## src/rtl/counter_pkg.sv

```systemverilog
// Shared counter definitions: direction encoding, terminal-mode encoding
// and a constant function for sizing counters and prescalers.
package counter_pkg;

    // Count direction as seen on the dir input.
    typedef enum logic {
        DIR_DOWN = 1'b0,
        DIR_UP   = 1'b1
    } dir_e;

    // Terminal behaviour selector for the SATURATE parameter.
    localparam int MODE_WRAP = 0;
    localparam int MODE_SAT  = 1;

    // Bits needed to hold the values 0..value-1, never less than one bit.
    function automatic int clog2(input int unsigned value);
        int bits;
        bits = 1;
        while ((64'd1 << bits) < {32'd0, value}) begin
            bits++;
        end
        return bits;
    endfunction

endpackage

```

## src/rtl/tick_counter_if.sv

```systemverilog
// Control/status bundle of the tick counter. The controlling side uses the
// master modport; the counter itself uses the slave modport.
interface tick_counter_if #(
    parameter int WIDTH = 4
);
    logic             en;
    logic             dir;
    logic             clear;
    logic             load;
    logic [WIDTH-1:0] load_val;
    logic [WIDTH-1:0] count;
    logic             tick;
    logic             tc;

    modport master (
        output en, dir, clear, load, load_val,
        input  count, tick, tc
    );

    modport slave (
        input  en, dir, clear, load, load_val,
        output count, tick, tc
    );
endinterface

```

## src/rtl/tick_gen.sv

```systemverilog
// Integer prescaler producing a one-cycle registered tick every DIV enabled
// cycles. tick_next is the same pulse one cycle early, so a client can
// update its own registers on the edge where tick rises.
module tick_gen
    import counter_pkg::*;
#(
    parameter int unsigned DIV = 4
) (
    input  logic CLK,
    input  logic RST_N,
    input  logic en,
    input  logic clear,
    output logic tick,
    output logic tick_next
);

    localparam int            PW   = clog2(DIV);
    localparam logic [PW-1:0] LAST = PW'(DIV - 1);

    if (DIV < 1) begin : g_bad_div
        $error("tick_gen: DIV must be at least 1");
    end

    logic [PW-1:0] presc_q, presc_d;
    logic          tick_q, tick_d;

    // Next prescaler value and tick: clear restarts the period, en=0 freezes it.
    always_comb begin
        // NOTE: every output gets a default first so no path leaves it unassigned (no latch).
        presc_d = presc_q;
        tick_d  = 1'b0;
        if (clear) begin
            presc_d = '0;
        end else if (en) begin
            if (presc_q == LAST) begin
                presc_d = '0;
                tick_d  = 1'b1;
            end else begin
                presc_d = presc_q + PW'(1);
            end
        end
    end

    // Prescaler and tick registers.
    always_ff @(posedge CLK or negedge RST_N) begin
        if (!RST_N) begin
            // NOTE: non-blocking assignments so every flop samples pre-edge values.
            presc_q <= '0;
            tick_q  <= 1'b0;
        end else begin
            presc_q <= presc_d;
            tick_q  <= tick_d;
        end
    end

    assign tick      = tick_q;
    assign tick_next = tick_d;

endmodule

```

## src/rtl/tick_counter.sv

```systemverilog
// Prescaled up/down counter with wrap or saturate terminal behaviour,
// synchronous clear and parallel load. Defining TICK_COUNTER_STEP_EN adds
// a step_btn pushbutton input that steps the counter once per press.
module tick_counter
    import counter_pkg::*;
#(
    parameter int unsigned     CLK_HZ    = 16_000_000,
    parameter int unsigned     TICK_HZ   = 1,
    parameter int              WIDTH     = 4,
    parameter longint unsigned MAX_COUNT = (64'd1 << WIDTH) - 64'd1,
    parameter int              SATURATE  = MODE_WRAP
) (
    input  logic CLK,
    input  logic RST_N,
`ifdef TICK_COUNTER_STEP_EN
    input  logic step_btn,
`endif
    tick_counter_if.slave bus
);

    localparam int unsigned      TICK_DIV = (TICK_HZ == 0) ? 1 : TICK_HZ;
    localparam int unsigned      DIV      = CLK_HZ / TICK_DIV;
    localparam logic [WIDTH-1:0] MAX_V    = WIDTH'(MAX_COUNT);

    if (TICK_HZ == 0 || (CLK_HZ % TICK_DIV) != 0 || DIV < 1) begin : g_bad_div
        $error("tick_counter: CLK_HZ/TICK_HZ must be an integer >= 1");
    end
    if (WIDTH < 1 || WIDTH > 32) begin : g_bad_width
        $error("tick_counter: WIDTH must be 1..32");
    end
    if (MAX_COUNT > ((64'd1 << WIDTH) - 64'd1)) begin : g_bad_max
        $error("tick_counter: MAX_COUNT does not fit in WIDTH bits");
    end
    if (SATURATE != MODE_WRAP && SATURATE != MODE_SAT) begin : g_bad_mode
        $error("tick_counter: SATURATE must be 0 or 1");
    end

    logic             tick_w;
    logic             step_tick;
    logic             step;
    logic [WIDTH-1:0] count_q, count_d;
    logic             tc_q, tc_d;

    tick_gen #(
        .DIV (DIV)
    ) u_tick_gen (
        .CLK       (CLK),
        .RST_N     (RST_N),
        .en        (bus.en),
        .clear     (bus.clear),
        .tick      (tick_w),
        .tick_next (step_tick)
    );

`ifdef TICK_COUNTER_STEP_EN
    logic btn_meta_q, btn_sync_q, btn_prev_q;
    logic btn_rise;

    // Two-flop synchroniser for the pushbutton plus the previous-value flop
    // for rising-edge detection.
    always_ff @(posedge CLK or negedge RST_N) begin
        if (!RST_N) begin
            btn_meta_q <= 1'b0;
            btn_sync_q <= 1'b0;
            btn_prev_q <= 1'b0;
        end else begin
            btn_meta_q <= step_btn;
            btn_sync_q <= btn_meta_q;
            btn_prev_q <= btn_sync_q;
        end
    end

    assign btn_rise = btn_sync_q & ~btn_prev_q;
    // A press coinciding with a tick still yields a single step.
    assign step     = step_tick | btn_rise;
`else
    assign step     = step_tick;
`endif

    // Next count and terminal pulse, priority clear > load > step.
    always_comb begin
        count_d = count_q;
        tc_d    = 1'b0;
        if (bus.clear) begin
            count_d = '0;
        end else if (bus.load) begin
            count_d = (bus.load_val > MAX_V) ? MAX_V : bus.load_val;
        end else if (step) begin
            if (bus.dir == DIR_UP) begin
                if (count_q == MAX_V) begin
                    tc_d    = 1'b1;
                    count_d = (SATURATE == MODE_SAT) ? count_q : '0;
                end else begin
                    count_d = count_q + WIDTH'(1);
                end
            end else begin
                if (count_q == '0) begin
                    tc_d    = 1'b1;
                    count_d = (SATURATE == MODE_SAT) ? count_q : MAX_V;
                end else begin
                    count_d = count_q - WIDTH'(1);
                end
            end
        end
    end

    // Count and terminal-count registers.
    always_ff @(posedge CLK or negedge RST_N) begin
        if (!RST_N) begin
            count_q <= '0;
            tc_q    <= 1'b0;
        end else begin
            count_q <= count_d;
            tc_q    <= tc_d;
        end
    end

    assign bus.count = count_q;
    assign bus.tick  = tick_w;
    assign bus.tc    = tc_q;

endmodule

```

## src/flat_wrapper.sv

```systemverilog
// flat-port wrapper written by rule: the top's interface ports become plain ports
module tick_counter_flat import counter_pkg::*;
#(
    parameter int unsigned     CLK_HZ    = 16_000_000,
    parameter int unsigned     TICK_HZ   = 1,
    parameter int              WIDTH     = 4,
    parameter longint unsigned MAX_COUNT = (64'd1 << WIDTH) - 64'd1,
    parameter int              SATURATE  = MODE_WRAP
)
  (CLK, RST_N, bus_en, bus_dir, bus_clear, bus_load, bus_load_val, bus_count, bus_tick, bus_tc);
  tick_counter_if #(.WIDTH(WIDTH)) bus_i ();
  input  logic CLK;
  input  logic RST_N;
  input wire logic [$bits(bus_i.en)-1:0] bus_en;
  input wire logic [$bits(bus_i.dir)-1:0] bus_dir;
  input wire logic [$bits(bus_i.clear)-1:0] bus_clear;
  input wire logic [$bits(bus_i.load)-1:0] bus_load;
  input wire logic [$bits(bus_i.load_val)-1:0] bus_load_val;
  output wire logic [$bits(bus_i.count)-1:0] bus_count;
  output wire logic [$bits(bus_i.tick)-1:0] bus_tick;
  output wire logic [$bits(bus_i.tc)-1:0] bus_tc;
  assign bus_i.en = bus_en;
  assign bus_i.dir = bus_dir;
  assign bus_i.clear = bus_clear;
  assign bus_i.load = bus_load;
  assign bus_i.load_val = bus_load_val;
  assign bus_count = bus_i.count;
  assign bus_tick = bus_i.tick;
  assign bus_tc = bus_i.tc;
  tick_counter #(.CLK_HZ(CLK_HZ), .TICK_HZ(TICK_HZ), .WIDTH(WIDTH), .MAX_COUNT(MAX_COUNT), .SATURATE(SATURATE)) u_core (.CLK(CLK), .RST_N(RST_N), .bus(bus_i));
endmodule
```

## config.mk

```make
export PLATFORM = asap7
export DESIGN_NAME = tick_counter_flat
export DESIGN_NICKNAME = d
export VERILOG_FILES = /design/src/rtl/counter_pkg.sv /design/src/rtl/tick_counter_if.sv /design/src/rtl/tick_gen.sv /design/src/rtl/tick_counter.sv /design/src/flat_wrapper.sv
export SDC_FILE = /design/constraint.sdc
export NUM_CORES = 1
export LEC_CHECK = 0
export BUFFER_PORTS_ARGS = -buffer_cell BUFx2_ASAP7_75t_R
export CORE_AREA = 0.8 0.8 8 8.2
export CORNER = TC
export CTS_CLUSTER_DIAMETER = 25
export CTS_CLUSTER_SIZE = 24
export DETAILED_ROUTE_END_ITERATION = 6
export DIE_AREA = 0 0 8.8 9
export PLACE_DENSITY = 0.68
export SLEW_MARGIN = 10
export SYNTH_ARGS = -nofsm -noshare
export SYNTH_HDL_FRONTEND = slang
export SYNTH_SLANG_ARGS = --single-unit
```

## constraint.sdc

```tcl
# times in ps, capacitances in fF
create_clock -name CLK -period 540 [get_ports CLK]
set_input_delay 108 -clock CLK [delete_from_list [all_inputs] [get_ports CLK]]
set_output_delay 108 -clock CLK [all_outputs]
set_load 3 [all_outputs]
```

==> impl_metrics.csv, run 1 <==
group,metric,value,unit
run_status,status,"complete, no violations",
placed_design,place_congestion,0.5566,
global_route,grt_pass1_vias,1540,
drt,firstDrtPassIters,3,
power,internal-power,0.00006728,W
power,p_sw,0.00003023,W
run,maxCapViolCount,0,
clocking,postCtsHoldBufs,0,
die,pin_count,16,
synth,synth_area,25.05,um2
clocking,cts_buffers,5,
synth,synth_cells,171,
die,die_area,79.20,um2
synth,synth.distinct_cells,23,
timing,setup_viol,0,
clocking,htree_levels,2,
power,powerDensity,3330,mW/mm2
global_route,overflow,0,
finish,final_nets,226,
critical_path,cp-end-kind,"register",
power,ir_worst_vdd,0.8321,mV
synth,synth.largest_area_cell,"DFFASRHQNx1",
timing,slew_violations,0,
finish,multiInputGateArea,12.51,um2
synth,synthFlopType,"DFFASRHQNx1",
finish,syn_to_final_growth,16.94,%
global_route,grt_usage,0.06908,
power,p_comb_frac,0.128,
placed_design,place_inst,263,
timing,skew,4.441,ps
drt,dr.first_iter.drc_count,19,
synth,yosys-top-cells-area,"DFFASRHQNx1, XOR2x2, OR3x1",
synth,synth_commonest_cells,"DFFASRHQNx1, OR3x1, AND2x2, AND3x1, INVx1",
drt,wl_per_cell,1.509,um
timing,fmax,2.865,GHz
synth,async_flop_share,1.000,
synth,synth.avg_cell_area,0.1465,um2
drt,vias,1680,
timing,rsz0062_at_grt,"false",
clocking,ctsResizeCount,0,
synth,yosys.area.top_type_share,0.4540,
critical_path,critPathKind,"reg2reg",
synth,synth.most_common_cell,"DFFASRHQNx1",
critical_path,crit_fanout,8,
power,p_clk_frac,0.475,
die,die_height,9,um
finish,final-seq-area,11.37,um2
drt,ant_nets,0,
drt,routed_via_density,6.199,
worst_hold_path,hold_path_class,"reg2reg",
clocking,cts_tree,"done",
placed_design,portBuffers,15,
finish,antenna_cells,0,
timing,timing.setup.tns,0,ps
critical_path,crit_required,572,ps
finish,drive_gt1_frac,0.2857,
finish,final_cells,271,
power,p_seq_frac,0.398,
clocking,cts.sink_count,30,
critical_path,crit_arrival,381,ps
global_route,grt_max_degree,31,
clocking,clockBufferDepth,2,
die,std_cell_rows,27,
clocking,clkTransAtPathRegs,28,ps
timing,worst_slew_pin_slew,130.3,ps
clocking,postCtsSetupBuffers,0,
timing,hold_violations,0,
timing,period_minus_slack,349.0,ps
power,switching_share,0.3099,
die,coreArea,52.36,um2
die,die_x,8.800,um
placed_design,post-dp-hpwl,307.4,um
clocking,clock-root-buffer,"BUFx2",
power,leakage,19.51,nW
global_route,grt_pass1_wl,693,um
clocking,clk_latency,49,ps
synth,yosys_warnings,1,
timing,fin_crit_sh,0.6463,
die,initial_core_util,0.4784,
drt,drcViolationCount,0,
drt,wl,409,um
critical_path,start_kind,"register",
timing,max-slew-margin-rel,0.5927,
synth,ys_seq_area_frac,0.4540,
synth,ys_ff_latch,30,
finish,filler_cell_count,284,
## critical path: stages (launching register included)
cell and delay (ps):
DFFASRHQNx1 89, OR4x1 55, OR4x1 44, OR4x1 54, OR3x1 36, XOR2x2 34, AND2x2 19
## cells in the final DEF (no fill, tap or decap)
cell          n
DFFASRHQNx1  30
BUFx2        21
OR3x1        18
NOR2x1        3
BUFx8         1
OAI21x1       4
XNOR2x1       1
NOR3x1        2
NAND2x1       9
INVx1        14
AND4x1        5
AND5x1        1
BUFx10        1
OR5x1         4
XNOR2x2       3
OA211x2       1
AO21x1        4
AND2x2       17
OR4x1        10
OR2x2         6
XOR2x2       12
AND3x1       14
TIEHIx1      30
AOI21x1       6
## cells by family after synthesis
| family | after synthesis | share of synthesized area |
|---|---|---|
| compound gates | 15 | 0.06519 |
| xor+xnor | 16 | 0.1030 |
| buf+inv | 20 | 0.04482 |
| flops | 30 | 0.4540 |
| other cells | 1 | 0.001746 |
| simple gates | 89 | 0.3312 |
## state kept, by name (all words and copies together) (netlist names)
register / flops
u_core.u_tick_gen.tick: 1
u_core.bus.count: 4
u_core.bus.tc: 1
u_core.u_tick_gen.presc_q: 24
## power by group through the flow
stage,Clock (W),Combinational [W],Sequential (W)
floorplan,0,0.00000863,0.0000399
global placement,0,0.0000122,0.0000400
detailed placement,0,0.0000124,0.0000401
CTS,0.0000477,0.0000124,0.0000388
global route,0.0000496,0.0000132,0.0000388
finish,0.0000463,0.0000124,0.0000388
## metal layers
layer / track usage / part of all wire / routed length, um / vias up
M1: - / - / - / 644
M2: 0.1552 / 0.38 / 157 / 949
M3: 0.1373 / 0.50 / 203 / 71
M4: 0.02243 / 0.073 / 30 / 16
M5: 0.02350 / 0.042 / 17 / 0
M6: 0 / 0 / 0 / 0
M7: 0 / 0 / 0 / -
## stage by stage
step / cell area [um2] / setup slack [ps] / utilization / hold WS (ps) / total power [W]
2_1_floorplan: 26.32 / 179.8 / - / 68.09 / 0.00004857
3_3_place_gp: 28.47 / 166.2 / 0.5439 / 70.27 / 0.00005217
3_5_place_dp: 28.47 / 163.4 / 0.5439 / 69.76 / 0.00005246
4_1_cts: 29.29 / 191.4 / 0.5595 / 68.86 / 0.00009893
5_1_grt: 29.29 / 182.2 / 0.5595 / 71.00 / 0.0001017
6_report: 29.29 / 191.0 / 0.5595 / 69.02 / 0.00009753
## worst paths after layout
check | from | end | slack (ps) | depth (start not counted)
worst max-delay path | u_core.u_tick_gen.presc_q[10] | u_core.u_tick_gen.presc_q[22] | 191 | 6
worst min-delay path | u_core.u_tick_gen.presc_q[3] | u_core.u_tick_gen.presc_q[3] | 69 | 2
worst max register to register | u_core.u_tick_gen.presc_q[10] | u_core.u_tick_gen.presc_q[22] | 191 | 6
worst min register to register | u_core.u_tick_gen.presc_q[3] | u_core.u_tick_gen.presc_q[3] | 69 | 2
max in group asynchronous | RST_N | u_core.u_tick_gen.presc_q[9] | 433 | 1
min in group asynchronous | RST_N | u_core.u_tick_gen.presc_q[10] | 78 | 1
## layout make-up
cell class | count | share of cell area
inverter | 14 | 0.02091
sequential | 30 | 0.3883
tap | 54 | 0.05376
clock buffer | 8 | 0.02787
timing repair buffer | 15 | 0.03733
multi-input combinational | 120 | 0.4271
tie | 30 | 0.04480
Power figures use the tool's default switching activity.
==> run 2: changes to the inputs <==
--- a/config.mk
+++ b/config.mk
@@ -12,7 +12,7 @@
 export CTS_CLUSTER_SIZE = 24
 export DETAILED_ROUTE_END_ITERATION = 6
 export DIE_AREA = 0 0 8.8 9
-export PLACE_DENSITY = 0.68
+export PLACE_DENSITY = 0.71
 export SLEW_MARGIN = 10
 export SYNTH_ARGS = -nofsm -noshare
 export SYNTH_HDL_FRONTEND = slang
==> constraint.sdc (replaced) <==
# times in ps, capacitances in fF
create_clock -name CLK -period 291 [get_ports CLK]
set_input_delay 58.2 -clock CLK [delete_from_list [all_inputs] [get_ports CLK]]
set_output_delay 58.2 -clock CLK [all_outputs]
set_load 3 [all_outputs]
==> impl_metrics.csv, run 2 (same netlist as run 1, synthesis figures left out) <==
group,metric,value,unit
drt,top_layer,"M5",
power,leakage,25.90,nW
finish,syn_to_final_growth,27.71,%
drt,ant_nets,0,
clocking,htree_levels,2,
global_route,grt_pass1_wl,727,um
drt,drcViolationCount,0,
timing,whs,25.75,ps
finish,drive_gt1_frac,0.3806,
die,die_x,8.800,um
timing,setup_slack,-8.526,ps
drt,dr_wl_m4,32,um
finish,final_cells,301,
run_status,violations,"negative setup slack",
drt,wl_per_cell,1.449,um
global_route,grt_max_degree,31,
clocking,clock-root-buffer,"BUFx2",
timing,period_minus_slack,299.5,ps
drt,dr.first_iter.drc_count,19,
critical_path,cp-end-kind,"register",
finish,antenna_cells,0,
placed_design,portBuffers,15,
finish,top_register,"u_core.u_tick_gen.presc_q",
drt,wl_m2,167,um
timing,rsz0062_at_grt,"true",
critical_path,cpMostUsedCell,"OR4x1",
drt,wl,436,um
clocking,cts_tree,"done",
die,pin_count,16,
timing,setup_viol,2,
critical_path,crit_fanout,4,
drt,routed_via_density,6.037,
clocking,cts.sink_count,30,
critical_path,start_kind,"register",
timing,slew_violations,0,
timing,skew,4.298,ps
global_route,grt_pass1_vias,1689,
finish,largest_reg_flops,24,
global_route,grt_usage,0.07347,
run,maxCapViolCount,0,
drt,firstDrtPassIters,2,
power,ir_worst_vdd,1.100,mV
die,initial_core_util,0.4784,
placed_design,post-dp-hpwl,333.9,um
critical_path,critPathMaxStageDelay,65,ps
timing,worst_slew_pin_slew,130.1,ps
die,die_height,9,um
drt,vias,1817,
clocking,clockBufferDepth,2,
worst_hold_path,hold_path_class,"in2async",
clocking,clk_latency,50,ps
clocking,cts_buffers,5,
finish,layout_common_cells,"DFFASRHQNx1, TIEHIx1, BUFx3",
finish,final_nets,257,
critical_path,crit_arrival,333,ps
critical_path,rrSetupSlack,-9,ps
critical_path,crit_chain,"OR4x1, OR4x1, OR4x1, OR3x1, XOR2x2, AND2x2",
timing,hold_violations,0,
timing,fin_crit_sh,1.029,
critical_path,path_buf_inv,0,
timing,fmax,3.339,GHz
drt,m3_length,222,um
critical_path,cp_slowest_cell,"DFFASRHQNx1",
die,coreArea,52.36,um2
global_route,overflow,0,
timing,timing.setup.tns,-10.17,ps
placed_design,place_congestion,0.5434,
clocking,postCtsHoldBufs,0,
die,std_cell_rows,27,
finish,filler_cell_count,297,
critical_path,crit_family,"simple AND/OR/NAND/NOR gates",
timing,max-slew-margin-rel,0.5934,
finish,final_core_util,0.6110,
placed_design,place_inst,292,
critical_path,crit_required,325,ps
run_status,status,"finished with violations",
critical_path,critPathKind,"reg2reg",
clocking,clkTransAtPathRegs,27,ps
die,die_area,79.20,um2
power,powerDensity,4995,mW/mm2
## run 2: where the power goes
| group | total [W] | internal, W | switching (W) |
|---|---|---|---|
| Clock | 0.0000624 | 0.0000242 | 0.0000382 |
| Combinational | 0.0000257 | 0.0000101 | 0.0000156 |
| Sequential | 0.0000716 | 0.0000700 | 0.00000166 |
## run 2: final cells by class
cell class	instances	area, um2	share of cell area
sequential	30	11.37	0.3555
multi-input combinational	120	12.58	0.3933
inverter	14	0.6269	0.01960
tie	30	1.312	0.04102
timing repair buffer	46	4.010	0.1253
clock buffer	7	0.5103	0.01595
tap	54	1.575	0.04923
## run 2: worst register-to-register path: cells and delay by family (launching register included)
family | cells | stage delay [ps]
AND/OR/NAND/NOR | 5 | 186
XOR/XNOR | 1 | 33
flip-flops | 1 | 65
## run 2: repair_timing
action | 4_1_cts | 5_1_grt
resized for setup | 0 | 3
setup endpoints to repair | 4 | 9
pin swaps | 6 | 7
endpoints found under the hold margin | 0 | 0
setup buffers | 1 | 1
## run 2: final timing paths
check                                         startpoint                             to  cells after the start
min in group CLK                         bus_load_val[3]            u_core.bus.count[3]                      3
setup reg to reg           u_core.u_tick_gen.presc_q[13]  u_core.u_tick_gen.presc_q[22]                      6
max in group asynchronous                          RST_N            u_core.bus.count[0]                      1
hold / removal                                     RST_N   u_core.u_tick_gen.presc_q[2]                      1
hold reg to reg             u_core.u_tick_gen.presc_q[6]   u_core.u_tick_gen.presc_q[6]                      2
setup / recovery           u_core.u_tick_gen.presc_q[13]  u_core.u_tick_gen.presc_q[22]                      6
## run 2: through the flow
stage / power [W] / setup slack, ps / cell area, um2
after floorplan: 0.00009020 / -25.79 / 26.46
after global placement: 0.00009937 / -1.057 / 31.24
after detailed placement: 0.00009960 / -5.681 / 31.24
after CTS: 0.0001612 / -10.11 / 31.84
after global routing: 0.0001663 / -14.80 / 31.99
final: 0.0001598 / -8.526 / 31.99
## run 2: routing by layer
metal	vias up	GRT usage
M4	18	0.02504
M1	706	-
M3	80	0.1526
M7	-	0
M6	0	0
M5	0	0.02182
M2	1013	0.1589
==> run 3: changes to the inputs <==
--- a/config.mk
+++ b/config.mk
@@ -6,13 +6,13 @@
 export NUM_CORES = 1
 export LEC_CHECK = 0
 export BUFFER_PORTS_ARGS = -buffer_cell BUFx2_ASAP7_75t_R
-export CORE_AREA = 0.8 0.8 8 8.2
+export CORE_AREA = 0.8 0.8 10.7 6
 export CORNER = TC
 export CTS_CLUSTER_DIAMETER = 25
 export CTS_CLUSTER_SIZE = 24
 export DETAILED_ROUTE_END_ITERATION = 6
-export DIE_AREA = 0 0 8.8 9
-export PLACE_DENSITY = 0.71
+export DIE_AREA = 0 0 11.5 6.8
+export PLACE_DENSITY_LB_ADDON = 0.05
 export SLEW_MARGIN = 10
 export SYNTH_ARGS = -nofsm -noshare
 export SYNTH_HDL_FRONTEND = slang
==> impl_metrics.csv, run 3 (same netlist as run 1, synthesis figures left out) <==
group,metric,value,unit
run_status,status,"finished with violations",
run_status,violations,"negative setup slack",
timing,slew_violations,0,
clocking,cts_buffers,5,
clocking,cts_tree,"done",
critical_path,crit_required,324,ps
drt,drcViolationCount,0,
finish,layout_common_cells,"BUFx3, DFFASRHQNx1, TIEHIx1",
critical_path,crit_fanout,4,
global_route,overflow,0,
clocking,ctsResizeCount,0,
finish,antenna_cells,0,
timing,hold_violations,0,
clocking,clk_latency,50,ps
drt,wl_per_cell,1.747,um
power,power,0.0001603,W
finish,final_core_util,0.6183,
critical_path,cp_slowest_cell,"DFFASRHQNx1",
run,maxCapViolCount,0,
drt,firstDrtPassIters,4,
finish,syn_to_final_growth,25.15,%
critical_path,cp.depth,6,
timing,period_minus_slack,296.0,ps
global_route,grt_pass1_wl,828,um
finish,final_nets,257,
timing,max-slew-margin-rel,0.5860,
drt,wl,498,um
die,initial_core_util,0.4941,
critical_path,crit_chain,"OR4x1, OR4x1, OR4x1, OR3x1, XOR2x2, AND2x2",
critical_path,start_kind,"register",
drt,vias,1859,
critical_path,critPathKind,"reg2reg",
clocking,clkTransAtPathRegs,28,ps
global_route,grt_pass1_vias,1724,
drt,routed_via_density,6.523,
die,coreArea,50.69,um2
critical_path,cpMostUsedCell,"OR4x1",
die,die_height,6.800,um
finish,drive_gt1_frac,0.3725,
drt,ant_nets,0,
global_route,grt_usage,0.08584,
power,ir_worst_vdd,1.959,mV
timing,skew,4.006,ps
critical_path,crit_arrival,329,ps
timing,setup_slack,-5.027,ps
critical_path,r2r_end,"u_core.u_tick_gen.presc_q[22]",
finish,largest_reg_flops,24,
clocking,clock-root-buffer,"BUFx2",
critical_path,critPathMaxStageDelay,64,ps
placed_design,post-dp-hpwl,386.2,um
die,die_x,11.50,um
placed_design,portBuffers,15,
finish,final_area,31.35,um2
finish,top_register,"u_core.u_tick_gen.presc_q",
die,die_area,78.20,um2
drt,dr_wl_m4,47,um
timing,setup_viol,1,
timing,fmax,3.378,GHz
critical_path,path_buf_inv,0,
drt,m3_length,227,um
clocking,cts.sink_count,30,
drt,dr.first_iter.drc_count,28,
worst_hold_path,hold_path_class,"in2async",
critical_path,r2r-start,"u_core.u_tick_gen.presc_q[12]",
drt,wl_m2,210,um
timing,timing.setup.tns,-5.027,ps
critical_path,crit_family,"simple AND/OR/NAND/NOR gates",
power,leakage,25.41,nW
timing,worst_slew_pin_slew,132.5,ps
die,pin_count,16,
clocking,clockBufferDepth,2,
timing,fin_crit_sh,1.017,
power,powerDensity,5113,mW/mm2
critical_path,cp-end-kind,"register",
global_route,grt_max_degree,31,
critical_path,rrSetupSlack,-5,ps
timing,rsz0062_at_grt,"true",
placed_design,place_congestion,0.5799,
clocking,htree_levels,2,
placed_design,placed_area,30.66,um2
critical_path,rr_worst_depth,6,
die,std_cell_rows,19,
run 3: cell types whose count changed in the layout (fill, tap and decap cells not counted):
cell / previous run / this run
BUFx3: 27 / 30
BUFx6f: 3 / 1
AND4x1: 4 / 5
AND4x2: 1 / 0
BUFx4f: 1 / 0
INVx1: 13 / 14
INVx2: 1 / 0
run 3: what timing repair did:
item,in CTS,in global routing
hold buffers,0,0
pin swaps,1,12
setup buffers,2,1
endpoints found under the setup margin,1,8
run 3: worst max-delay path by stage:
stage | from | endpoint | slack [ps]
after detailed placement | u_core.u_tick_gen.presc_q[12] | u_core.u_tick_gen.presc_q[22] | -3
after floorplan | u_core.u_tick_gen.presc_q[10] | u_core.u_tick_gen.presc_q[22] | -26
final | u_core.u_tick_gen.presc_q[12] | u_core.u_tick_gen.presc_q[22] | -5
after global routing | u_core.u_tick_gen.presc_q[12] | u_core.u_tick_gen.presc_q[22] | -10
after global placement | u_core.u_tick_gen.presc_q[13] | u_core.u_tick_gen.presc_q[22] | -0.03
after CTS | u_core.u_tick_gen.presc_q[12] | u_core.u_tick_gen.presc_q[22] | -2
run 3: stage by stage:
| step | hold WS, ps | worst slack (ps) | std cells |
|---|---|---|---|
| 4_1_cts | 26.27 | -2.075 | 285 |
| 6_report | 23.38 | -5.027 | 285 |
| 3_3_place_gp | 70.77 | -0.02887 | 276 |
| 3_5_place_dp | 73.24 | -3.386 | 276 |
| 2_1_floorplan | 37.04 | -25.79 | 200 |
| 5_1_grt | 25.57 | -9.604 | 285 |
run 3: cell type report:
class	instances	area, um2
fill	277	19.35
multi-input combinational	120	12.57
tap	38	1.108
inverter	14	0.6124
timing repair buffer	46	3.864
tie	30	1.312
sequential	30	11.37
clock buffer	7	0.5103
run 3: per-layer routing:
layer  vias to the layer above  part of all wire  global-route usage
M7                           -                 0                   0
M3                         127              0.46              0.1590
M2                        1007              0.42              0.2151
M6                           0                 0                   0
M5                           0             0.026             0.02341
M1                         706                 -                   -
M4                          19             0.094             0.02269
run 3: power breakdown:
part	leakage, nW	switching (W)	internal [W]
sequential	4.29	0.00000163	0.0000700
clock	0.477	0.0000387	0.0000242
combinational	20.6	0.0000159	0.00000995
total	25.4	0.0000562	0.000104
